$ cat config.mk
export PLATFORM = ihp-sg13g2
export DESIGN_NAME = vga_timing
export DESIGN_NICKNAME = d
export VERILOG_FILES = /design/src/rtl/vga_timing.sv
export SDC_FILE = /design/constraint.sdc
export NUM_CORES = 1
export LEC_CHECK = 0
export BUFFER_PORTS_ARGS = -buffer_cell sg13g2_buf_1
export CORE_UTILIZATION = 29
export DETAILED_ROUTE_END_ITERATION = 8
export PLACE_DENSITY = 0.48
export REMOVE_ABC_BUFFERS = 1
export SYNTH_ARGS = -nofsm -noshare
export SYNTH_HDL_FRONTEND = slang
export SYNTH_SLANG_ARGS = --single-unit
$ cat constraint.sdc
create_clock -name pixel_clk -period 1.2 [get_ports pixel_clk]
set_input_delay 0.06 -clock pixel_clk [delete_from_list [all_inputs] [get_ports pixel_clk]]
set_output_delay 0.06 -clock pixel_clk [all_outputs]
set_load 0.01 [all_outputs]
$ cat src/rtl/vga_timing.sv
// VGA timing generator: h/v counters, FIFO start/pop control and registered sync/blank/RGB outputs.
// Defining VGA_TIMING_TESTPATTERN_EN adds a test_en input that replaces the FIFO stream with colour bars.
module vga_timing #(
  parameter int HDISP  = 800,
  parameter int VDISP  = 480,
  parameter int HFP    = 40,
  parameter int HPULSE = 48,
  parameter int HBP    = 40,
  parameter int VFP    = 13,
  parameter int VPULSE = 3,
  parameter int VBP    = 29
) (
  input  logic        pixel_clk,
  input  logic        pixel_rst_n,
  input  logic [31:0] fifo_rdata,
  input  logic        fifo_rempty,
  input  logic        fifo_ready,
`ifdef VGA_TIMING_TESTPATTERN_EN
  input  logic        test_en,
`endif
  output logic        fifo_read,
  output logic        VGA_HS,
  output logic        VGA_VS,
  output logic        VGA_BLANK,
  output logic [7:0]  VGA_R,
  output logic [7:0]  VGA_G,
  output logic [7:0]  VGA_B,
  output logic        underflow
);

  localparam int HTOTAL = HFP + HPULSE + HBP + HDISP;
  localparam int VTOTAL = VFP + VPULSE + VBP + VDISP;
  localparam int HW     = $clog2(HTOTAL);
  localparam int VW     = $clog2(VTOTAL);
  localparam int HSTART = HFP + HPULSE + HBP;
  localparam int VSTART = VFP + VPULSE + VBP;

  typedef enum logic [1:0] {
    WAIT_FILL  = 2'd0,
    WAIT_FRAME = 2'd1,
    RUN        = 2'd2
  } state_e;

  state_e        state_q, state_d;
  logic [HW-1:0] hcnt_q, hcnt_d;
  logic [VW-1:0] vcnt_q, vcnt_d;
  logic          hs_q, hs_d;
  logic          vs_q, vs_d;
  logic          blank_q, blank_d;
  logic          underflow_q, underflow_d;
  logic [23:0]   rgb_q, rgb_d;

  logic h_sync, v_sync, h_vis, v_vis, active, test_mode;
  logic unused_rdata;

  assign unused_rdata = ^fifo_rdata[31:24];

`ifdef VGA_TIMING_TESTPATTERN_EN
  assign test_mode = test_en;
`else
  assign test_mode = 1'b0;
`endif

  always_comb begin
    hcnt_d = hcnt_q + HW'(1);
    vcnt_d = vcnt_q;
    if (hcnt_q == HW'(HTOTAL - 1)) begin
      hcnt_d = '0;
      vcnt_d = (vcnt_q == VW'(VTOTAL - 1)) ? '0 : vcnt_q + VW'(1);
    end
  end

  // Each axis runs front porch, sync, back porch, then visible.
  always_comb begin
    h_sync = (hcnt_q >= HW'(HFP)) && (hcnt_q < HW'(HFP + HPULSE));
    v_sync = (vcnt_q >= VW'(VFP)) && (vcnt_q < VW'(VFP + VPULSE));
    h_vis  = (hcnt_q >= HW'(HSTART));
    v_vis  = (vcnt_q >= VW'(VSTART));
    active = h_vis && v_vis;
  end

  always_comb begin
    state_d = state_q;
    case (state_q)
      WAIT_FILL:  if (fifo_ready) state_d = WAIT_FRAME;
      WAIT_FRAME: if ((hcnt_q == '0) && (vcnt_q == '0)) state_d = RUN;
      RUN:        state_d = RUN;
      default:    state_d = WAIT_FILL;
    endcase
  end

`ifdef VGA_TIMING_TESTPATTERN_EN
  logic [HW-1:0] bar_pix;
  logic [HW+2:0] bar_scaled;
  logic [2:0]    bar_idx;
  logic [23:0]   bar_rgb;
  logic          unused_bar;

  // Bar index = offset*8/HDISP; bits of the index select R, G, B at full scale.
  always_comb begin
    bar_pix    = hcnt_q - HW'(HSTART);
    bar_scaled = {bar_pix, 3'b000} / (HW+3)'(HDISP);
    bar_idx    = bar_scaled[2:0];
    bar_rgb    = {{8{bar_idx[2]}}, {8{bar_idx[1]}}, {8{bar_idx[0]}}};
  end

  assign unused_bar = ^bar_scaled[HW+2:3];
`endif

  always_comb begin
    fifo_read   = (state_q == RUN) && active && !fifo_rempty && !test_mode;
    underflow_d = underflow_q;
    if ((state_q == RUN) && active && fifo_rempty && !test_mode) underflow_d = 1'b1;
    rgb_d = '0;
    if (fifo_read) rgb_d = fifo_rdata[23:0];
`ifdef VGA_TIMING_TESTPATTERN_EN
    if (test_mode && active) rgb_d = bar_rgb;
`endif
    hs_d    = !h_sync;
    vs_d    = !v_sync;
    blank_d = active;
  end

  always_ff @(posedge pixel_clk) begin
    if (!pixel_rst_n) begin
      state_q     <= WAIT_FILL;
      hcnt_q      <= '0;
      vcnt_q      <= '0;
      hs_q        <= 1'b1;
      vs_q        <= 1'b1;
      blank_q     <= 1'b0;
      rgb_q       <= '0;
      underflow_q <= 1'b0;
    end else begin
      state_q     <= state_d;
      hcnt_q      <= hcnt_d;
      vcnt_q      <= vcnt_d;
      hs_q        <= hs_d;
      vs_q        <= vs_d;
      blank_q     <= blank_d;
      rgb_q       <= rgb_d;
      underflow_q <= underflow_d;
    end
  end

  assign VGA_HS    = hs_q;
  assign VGA_VS    = vs_q;
  assign VGA_BLANK = blank_q;
  assign VGA_R     = rgb_q[23:16];
  assign VGA_G     = rgb_q[15:8];
  assign VGA_B     = rgb_q[7:0];
  assign underflow = underflow_q;

endmodule
==> metrics.cfg, run 1 <==
[setup_path]
crit_type=flip-flop to flip-flop
cp_slowest_cell=dfrbpq_1
reg2reg_depth=6
reg2reg_to=vcnt_q[7]
crit_fanout=8
crit_path_end_kind=flip-flop
r2r_start=hcnt_q[7]
crit_family=simple AND/OR/NAND/NOR gates
cp_num_cells=6
worst-r2r-setup-slack_ns=0.12
max_stage_delay_ns=0.23
path_buf_inv=1
critical_path_arrival_ns=1.20
crit_chain=and2_1, nand4_1, buf_2, nor4_1, xnor2_1, nor2_1
start_kind=flip-flop
critPathRequiredTime_ns=1.32

[logic_synthesis]
yosysWarningCount=1
ys_types=27
synth-seq-cells=50
postSynthCellCount=193
synthTopCellsByArea=dfrbpq_1 (64%), and2_1 (6.6%), nor2_1 (5.3%)
avgSynthCellArea_sq_um=19.9
synth_top_area_share_pct=63.6
synth_flop_cell=dfrbpq_1
yosysTopAreaCell=dfrbpq_1
ys_seq_area_share_pct=63.6
synth_area_sq_mm=0.00385

[floorplan]
rows=30
die_width_microns=150
die_h_microns=150
core_sq_mm=0.0130
nWellTaps=0
die-area_sq_mm=0.0226
pin_count=65
initial_utilization_pct=29.6

[cts]
htree_levels=3
cts.clk_slew.worst_paths_ns=0.05
clockRootBuffer=buf_4
cts_tree=built
worstSkewPairLatency_ns=0.24
numCtsBuffers=9
clkSinkCount=50
clock_path_buffers=2

[timing]
setup_viol=0
slew_headroom_pct=92.8
tightest_slew_ns=0.180
fin_setup_tns_ns=0
fin_ws_ns=0.118
drv_slew=0
drv_fanout=0
hold_viol=0
fin_crit_ns=1.08
fin_worst_skew_ns=0.00680
clock.fmax_ghz=0.925
period_share_pct=90.1
hold_ws_ns=0.166

[drt]
wire_per_inst_microns=19.5
wl_metal3_microns=2610
antenna_left=0
dr_wl_metal4_microns=134
wirelength_microns=6990
route.vias.total=1620
drc=0
drtIter0Drc=107
wl_metal2_microns=4240
vias_per_cell=4.51
firstDrtPassIters=5
top_layer=Metal5

[cells_and_area]
nFillCells=838
area_delta_synth_final_pct=40.3
drive_gt1_share_pct=8.08
layout.cells.non_filler=359
seqCellArea_sq_mm=0.00245
nets=391
multi_input_area_sq_mm=0.00133
diodes=0

[place]
gp_congestion=0.464
dpl.hpwl_microns=5180
pre_cts_slack_ns=0.0657
dp.cells=317
port-buffer-count=56

[min_path]
worstHoldStart=pixel_rst_n
hold_end=VGA_HS
hp-class=input port to flip-flop
timing.hold.worst_path_depth=3

[global_route]
grt_pass1_wl_microns=10700
grt_start_max_net_pins=9
track_usage_pct=4.35
grt_pass1_vias=1729
overflow=0
grt_antenna_before_repair=0

[job]
max_cap_viol_count=0

[pwr]
power.density_mw_per_mm2=568
totalPowerFinal_mw=3.07
ir_drop_uv=6810
leakage_nw=493

[run_status]
status=completed

## cell usage after synthesis (all sizes together), types with 2 or more instances
cell type,instances
inv,6
nand3,9
nor2,29
a21oi,2
xnor2,10
nor3,7
dfrbpq,50
or2,4
o21ai,5
nand4,9
xor2,9
nand2,8
nor4,6
and2,29
buf,5
## registers in the layout, indices dropped and copies added, names as in the netlist
register / flops
state_q: 2
VGA_HS: 1
underflow: 1
VGA_BLANK: 1
vcnt_q: 10
hcnt_q: 10
rgb_q: 24
VGA_VS: 1
## metrics by stage
step           utilization, %  area, sq um
4_1_cts                  41.0         5330
6_report                 41.5         5400
3_3_place_gp             36.6         4760
5_1_grt                  41.5         5400
3_5_place_dp             36.6         4760
2_1_floorplan               -         4140
## report_power, final
group          total [mW]  switching (mW)  internal, mW
Sequential           2.26         0.00377          2.25
Clock               0.675           0.382         0.292
Combinational       0.138          0.0604        0.0777
Total                3.07           0.446          2.62
## worst max-delay path by stage
stage,from,end,slack (ns)
3_5_place_dp,vcnt_q[1],rgb_q[9],0.07
6_report,hcnt_q[7],vcnt_q[7],0.12
4_1_cts,vcnt_q[7],fifo_read,0.04
2_1_floorplan,vcnt_q[2],rgb_q[0],-0.07
3_3_place_gp,hcnt_q[5],vcnt_q[9],0.07
5_1_grt,hcnt_q[7],vcnt_q[7],-0.0004
## cell families after synthesis
logic type      synth area share [%]
flops                           63.6
other cells                    0.189
xor+xnor                        7.16
buf+inv                         2.69
compound gates                  2.17
simple gates                    24.2
## layout by cell type, fill, tap and decap left out
cell type,instances
tiehi,50
xor2_1,9
or2_1,3
and2_2,1
nor3_1,6
o21ai_1,5
dlygate4sd3_1,26
dfrbpq_2,2
a21o_2,1
or2_2,1
nand4_1,9
nor4_2,4
and2_1,28
xnor2_1,10
inv_1,12
nand2b_2,1
a21oi_2,1
nor3_2,1
nand3_1,9
nor2b_1,1
nand2_1,8
buf_4,10
nor4_1,2
buf_2,3
buf_1,75
nor2_1,27
and3_1,1
buf_8,2
dfrbpq_1,48
a21oi_1,1
nor2_2,2
## metal layers
layer / vias up / track usage [%]
Metal3: 20 / 6.28
Metal5: - / 0
Metal4: 2 / 0.0614
Metal1: 954 / -
Metal2: 644 / 11.7
## cell type report
cell class                 instances  area share, %
multi-input combinational        131           24.7
inverter                           6          0.604
tie                               50           6.72
timing repair buffer             107           19.6
clock inverter                     6          0.604
clock buffer                       9           2.42
sequential                        50           45.4
## worst reg2reg max path, stage by stage (launching register included)
cell	delay, ns
dfrbpq_1	0.23
and2_1	0.12
nand4_1	0.12
buf_2	0.16
nor4_1	0.17
xnor2_1	0.13
nor2_1	0.05
## timing repair
action / 4_1_cts / 5_1_grt
gates resized for setup: 0 / 8
setup buffers: 0 / 1
endpoints found under the setup margin: 0 / 14
hold buffers: 25 / 1
hold endpoints to repair: 25 / 1
Power figures use the tool's default switching activity.
==> run 2: changes to the inputs <==
ABC_AREA = 1   (was not set)
TNS_END_PERCENT = 5   (was not set)
==> metrics.cfg, run 2 <==
[place]
pre_cts_slack_ns=0.0797  ; +0.0140 ns
dpl.hpwl_microns=5680  ; +9.7%
dp.cells=359  ; +13%
gp_congestion=0.522  ; +12%
port-buffer-count=56  ; unchanged
place_area_sq_mm=0.00483  ; +1.5%

[logic_synthesis]
postSynthCellCount=240  ; +24%
yosysTopAreaCell=dfrbpq_1
synthTopCellsByArea=dfrbpq_1 (62%), nor3_1 (9.9%), inv_1 (6.6%)
synth_top_area_share_pct=61.9  ; -1.7 points
yosysWarningCount=1  ; unchanged
ys_seq_area_share_pct=61.9  ; -1.7 points
synth-seq-cells=50  ; unchanged
synth_area_sq_mm=0.00396  ; +2.7%
synth_most_common_cell=dfrbpq_1
ys_top_cells_by_count=dfrbpq_1 (50), inv_1 (48), nor3_1 (43)
avgSynthCellArea_sq_um=16.5  ; -17%
ys_types=23  ; -15%
synth_flop_cell=dfrbpq_1

[cells_and_area]
nets=447  ; +14%
final_util_pct=42.3  ; +0.81 points
largest_reg_flops=24  ; unchanged
diodes=0  ; unchanged
layout.cells.non_filler=415  ; +16%
area_delta_synth_final_pct=41.0
largestRegisters=rgb_q (24), hcnt_q (10), vcnt_q (10)
layout_common_cells=buf_1 (87), inv_1 (54), tiehi (50)
drive_gt1_share_pct=9.16  ; +1.1 points
final_common_cell=buf_1
stdcell_area_sq_mm=0.00558  ; +3.2%
regMostFlops=rgb_q

[timing]
tightest_slew_ns=0.335  ; +0.155 ns
fin_crit_ns=1.13  ; +0.0457 ns
hold_ws_ns=0.133  ; -0.0331 ns
period_share_pct=93.9  ; +3.8 points
hold_viol=0  ; unchanged
drv_fanout=0  ; unchanged
rsz0062_at_grt=true
clock.fmax_ghz=0.887  ; -4.1%
fin_worst_skew_ns=0.00712  ; +0.000314 ns
drv_slew=0  ; unchanged
slew_headroom_pct=86.7  ; -6.2 points
fin_ws_ns=0.0728  ; -0.0457 ns
setup_viol=0  ; unchanged
fin_setup_tns_ns=0  ; unchanged

[cts]
clockRootBuffer=buf_4
worstSkewPairLatency_ns=0.24  ; about the same
numCtsBuffers=9  ; unchanged
htree_levels=3  ; unchanged
cts.clk_slew.worst_paths_ns=0.05  ; about the same
cts_tree=built
clkSinkCount=50  ; unchanged
clock_path_buffers=2  ; unchanged

[floorplan]
core_sq_mm=0.0132  ; +1.3%
die-area_sq_mm=0.0230  ; +2.1%
initial_utilization_pct=30.0  ; +0.43 points
rows=30  ; unchanged
nWellTaps=0  ; unchanged
die_width_microns=152  ; +1.0%
pin_count=65  ; unchanged
die_h_microns=152  ; +1.0%

[drt]
wl_metal3_microns=3750  ; +44%
vias_per_cell=4.63  ; +2.6%
antenna_left=0  ; unchanged
firstDrtPassIters=4  ; -1
drtIter0Drc=74  ; -31%
dr_wl_metal4_microns=30  ; -78%
wire_per_inst_microns=18.5  ; -5.1%
drc=0  ; unchanged
wl_metal2_microns=3890  ; -8.3%
route.vias.total=1922  ; +19%
wirelength_microns=7670  ; +9.8%

[global_route]
overflow=0  ; unchanged
grt_antenna_before_repair=0  ; unchanged
track_usage_pct=4.58  ; +0.23 points
grt_start_max_net_pins=9  ; unchanged
grt_pass1_vias=1980  ; +15%
grt_pass1_wl_microns=12000  ; +12%

[pwr]
totalPowerFinal_mw=3.08  ; +0.47%
p_seq_share_pct=73.2  ; -0.3 points
power.density_mw_per_mm2=553  ; -2.7%
switching_share_pct=15.0  ; +0.44 points
intPower_mw=2.62  ; about the same
clkPwrFrac_pct=22.0  ; about the same
combPwrFrac_pct=4.8  ; +0.3 points
power.switching_mw=0.462  ; +3.5%
ir_drop_uv=5990  ; -12%
leakage_nw=491  ; -0.40%

[setup_path]
critPathRequiredTime_ns=1.30  ; -0.02 ns
crit_type=flip-flop to flip-flop
critical_path_arrival_ns=1.23  ; +0.03 ns
start_kind=flip-flop
crit_path_end_kind=flip-flop
crit_fanout=4  ; -4

[run_status]
status=completed

[job]
max_cap_viol_count=0  ; unchanged

[min_path]
hp-class=input port to flip-flop

run 2: cell count changes in the layout (fill, tap and decap cells not counted), moves of 9 or more:
cell / delta
nor3_1: +36
and2_1: -28
buf_1: +12
inv_1: +42
xor2_1: -9
xnor2_1: -9
run 2: worst max-delay path, cell delays in order (launching register included):
cell      delay, ns
dfrbpq_2       0.20
nand2_2        0.06
nor2_2         0.07
nand2_2        0.06
nand3_1        0.06
nand4_1        0.15
buf_8          0.12
buf_1          0.08
buf_1          0.09
nor3_1         0.10
run 2: timing repair:
item                                    4_1_cts  5_1_grt
gates cloned                                  0        0
hold endpoints to repair                     25        1
hold buffers                                 25        1
setup buffers                                 4       11
endpoints found under the setup margin        1       32
pin swaps                                     1        7
gates resized for setup                       1       14
run 2: cells by family (layout without fill, tap and decap cells):
logic type / after synthesis / in the layout / synth area share, %
other cells: 1 / 50 / 0.183
flops: 50 / 50 / 61.9
compound gates: 13 / 13 / 3.12
simple gates: 120 / 120 / 26.4
buf+inv: 55 / 181 / 8.03
xor+xnor: 1 / 1 / 0.367
run 2: cell type report:
| class | instances | area, sq um |
|---|---|---|
| repair buffers | 117 | 1110 |
| clock buffers | 9 | 131 |
| inverters | 49 | 269 |
| flip-flops and latches | 50 | 2460 |
| clock inverters | 6 | 32.7 |
| multi-input cells | 134 | 1210 |
| fillers | 855 | 7600 |
| tie cells | 50 | 363 |
run 2: power groups by stage:
| stage | clock (mW) | sequential, mW | combinational, mW |
|---|---|---|---|
| 2_1_floorplan | 0 | 2.29 | 0.0547 |
| 3_3_place_gp | 0 | 2.29 | 0.0942 |
| 3_5_place_dp | 0 | 2.29 | 0.0941 |
| 4_1_cts | 0.716 | 2.25 | 0.144 |
| 5_1_grt | 0.779 | 2.25 | 0.167 |
| 6_report | 0.679 | 2.26 | 0.147 |
run 2: per-layer routing:
metal,part of all wire (%),vias to the layer above,track usage [%]
Metal4,0.39,0,0
Metal5,0,-,0
Metal2,51,820,10.8
Metal3,49,8,7.83
Metal1,-,1094,-
run 2: final timing paths:
kind,startpoint,to,slack (ns),cells past startpoint
worst max-delay path,vcnt_q[3],rgb_q[4],0.07,9
worst min-delay path,pixel_rst_n,vcnt_q[0],0.13,5
worst max register to register,vcnt_q[3],rgb_q[4],0.07,9
worst min register to register,hcnt_q[0],hcnt_q[0],0.27,1
==> run 3: changes to the inputs <==
ABC_AREA = not set   (was 1)
==> metrics.cfg, run 3 (synthesis gave the netlist of run 1 again) <==
[run_status]
status=completed

[job]
max_cap_viol_count=0  ; unchanged

[drt]
route.vias.total=1622  ; -16%
wirelength_microns=6970  ; -9.1%
wire_per_inst_microns=19.5  ; +5.4%
top_layer=Metal5
antenna_left=0  ; unchanged
dr_wl_metal4_microns=136  ; +350%
vias_per_cell=4.53  ; -2.2%
drtIter0Drc=113  ; +53%
wl_metal2_microns=4240  ; +9.0%
firstDrtPassIters=5  ; +1
drc=0  ; unchanged
wl_metal3_microns=2600  ; -31%

[cells_and_area]
layout_common_cells=buf_1 (75), tiehi (50), dfrbpq_1 (48)
nFillCells=840  ; -1.8%
largest_reg_flops=24  ; unchanged
stdcell_area_sq_mm=0.00539  ; -3.3%
seqCellArea_sq_mm=0.00245  ; -0.30%
multi_input_area_sq_mm=0.00133  ; +10%
nets=390  ; -13%
largestRegisters=rgb_q (24), hcnt_q (10), vcnt_q (10)
regMostFlops=rgb_q
diodes=0  ; unchanged
layout.cells.non_filler=358  ; -14%
drive_gt1_share_pct=7.82  ; -1.3 points
final_common_cell=buf_1
final_util_pct=41.5  ; -0.88 points
area_delta_synth_final_pct=40.1

[floorplan]
initial_utilization_pct=29.6  ; -0.43 points
die-area_sq_mm=0.0226  ; -2.0%
core_sq_mm=0.0130  ; -1.2%
die_width_microns=150  ; -1.0%
rows=30  ; unchanged
pin_count=65  ; unchanged
die_h_microns=150  ; -1.0%
nWellTaps=0  ; unchanged

[timing]
tightest_slew_ns=0.228  ; -0.106 ns
fin_crit_ns=1.09  ; -0.0352 ns
slew_headroom_pct=90.9  ; +4.2 points
hold_ws_ns=0.166  ; +0.0333 ns
setup_viol=0  ; unchanged
period_share_pct=91.0  ; -2.9 points
drv_slew=0  ; unchanged
rsz0062_at_grt=true
clock.fmax_ghz=0.916  ; +3.2%
drv_fanout=0  ; unchanged
fin_setup_tns_ns=0  ; unchanged
fin_worst_skew_ns=0.00715  ; +0.0000327 ns
fin_ws_ns=0.108  ; +0.0352 ns
hold_viol=0  ; unchanged

[global_route]
grt_pass1_vias=1729  ; -13%
overflow=0  ; unchanged
track_usage_pct=4.35  ; -0.23 points
grt_start_max_net_pins=9  ; unchanged
grt_antenna_before_repair=0  ; unchanged
grt_pass1_wl_microns=10700  ; -11%

[setup_path]
path_buf_inv=1  ; -2
crit_path_end_kind=output port
start_kind=flip-flop
crit_type=flip-flop to output port
critPathRequiredTime_ns=1.14  ; -0.16 ns
cp_slowest_cell=dfrbpq_1
max_stage_delay_ns=0.21  ; about the same
crit_chain=or2_1, a21o_2, a21oi_2, or2_2, nor2_1, buf_1
crit_family=simple AND/OR/NAND/NOR gates
cp-startpoint=vcnt_q[0]
critical_path_arrival_ns=1.03  ; -0.20 ns
r2r_start=vcnt_q[0]
crit_fanout=4  ; unchanged

[cts]
cts.clk_slew.worst_paths_ns=0.05  ; about the same
numCtsBuffers=9  ; unchanged
cts_tree=built
clock_path_buffers=2  ; unchanged
worstSkewPairLatency_ns=0.24  ; about the same
htree_levels=3  ; unchanged
clkSinkCount=50  ; unchanged
clockRootBuffer=buf_4

[pwr]
leakage_nw=493  ; +0.44%
totalPowerFinal_mw=3.07  ; -0.48%
power.density_mw_per_mm2=569  ; +2.9%
ir_drop_uv=6830  ; +14%

[place]
place_area_sq_mm=0.00476  ; -1.5%
dpl.hpwl_microns=5180  ; -8.8%
port-buffer-count=56  ; unchanged
pre_cts_slack_ns=0.0657  ; -0.0140 ns
gp_congestion=0.464  ; -11%
dp.cells=317  ; -12%

[min_path]
hp-class=input port to flip-flop
worstHoldStart=pixel_rst_n

## run 3: changes by cell type in the layout (fill, tap and decap cells not counted), moves of 5 or more
| cell | before | now |
|---|---|---|
| a21oi_1 | 8 | 1 |
| and2_1 | 0 | 28 |
| buf_1 | 87 | 75 |
| inv_1 | 54 | 12 |
| nand2_1 | 15 | 8 |
| nand2_2 | 8 | 0 |
| nand4_1 | 4 | 9 |
| nor3_1 | 42 | 6 |
| xnor2_1 | 1 | 10 |
| xor2_1 | 0 | 9 |
## run 3: layout make-up
type                            count  area share (%)
Clock buffer                        9            2.42
Clock inverter                      6           0.605
Inverter                            6           0.605
Multi-Input combinational cell    131            24.7
Sequential cell                    50            45.5
Tie cell                           50            6.73
Timing Repair Buffer              106            19.4
## run 3: layer usage
layer,up-vias,track usage [%]
Metal5,-,0
Metal4,2,0.0614
Metal1,951,-
Metal2,647,11.7
Metal3,22,6.28
## run 3: final timing paths
kind | slack (ns) | cells after the start | to
worst max register to register | 0.11 | 7 | rgb_q[1]
worst min-delay path | 0.17 | 3 | VGA_HS
worst max-delay path | 0.11 | 6 | fifo_read
worst min register to register | 0.29 | 2 | underflow
## run 3: tightest hold or removal path, stage by stage
cell     delay [ns]
buf_1          0.08
buf_1          0.15
nand3_1        0.06
## run 3: repair_timing
action | 4_1_cts | 5_1_grt
hold buffers | 25 | 1
gates resized for setup | 0 | 8
setup buffers | 0 | 0
endpoints found under the setup margin | 0 | 14
hold endpoints to repair | 25 | 1
## run 3: power by group
group          internal (mW)  switching (mW)
combinational         0.0769          0.0600
sequential              2.25         0.00377
clock                  0.292           0.383
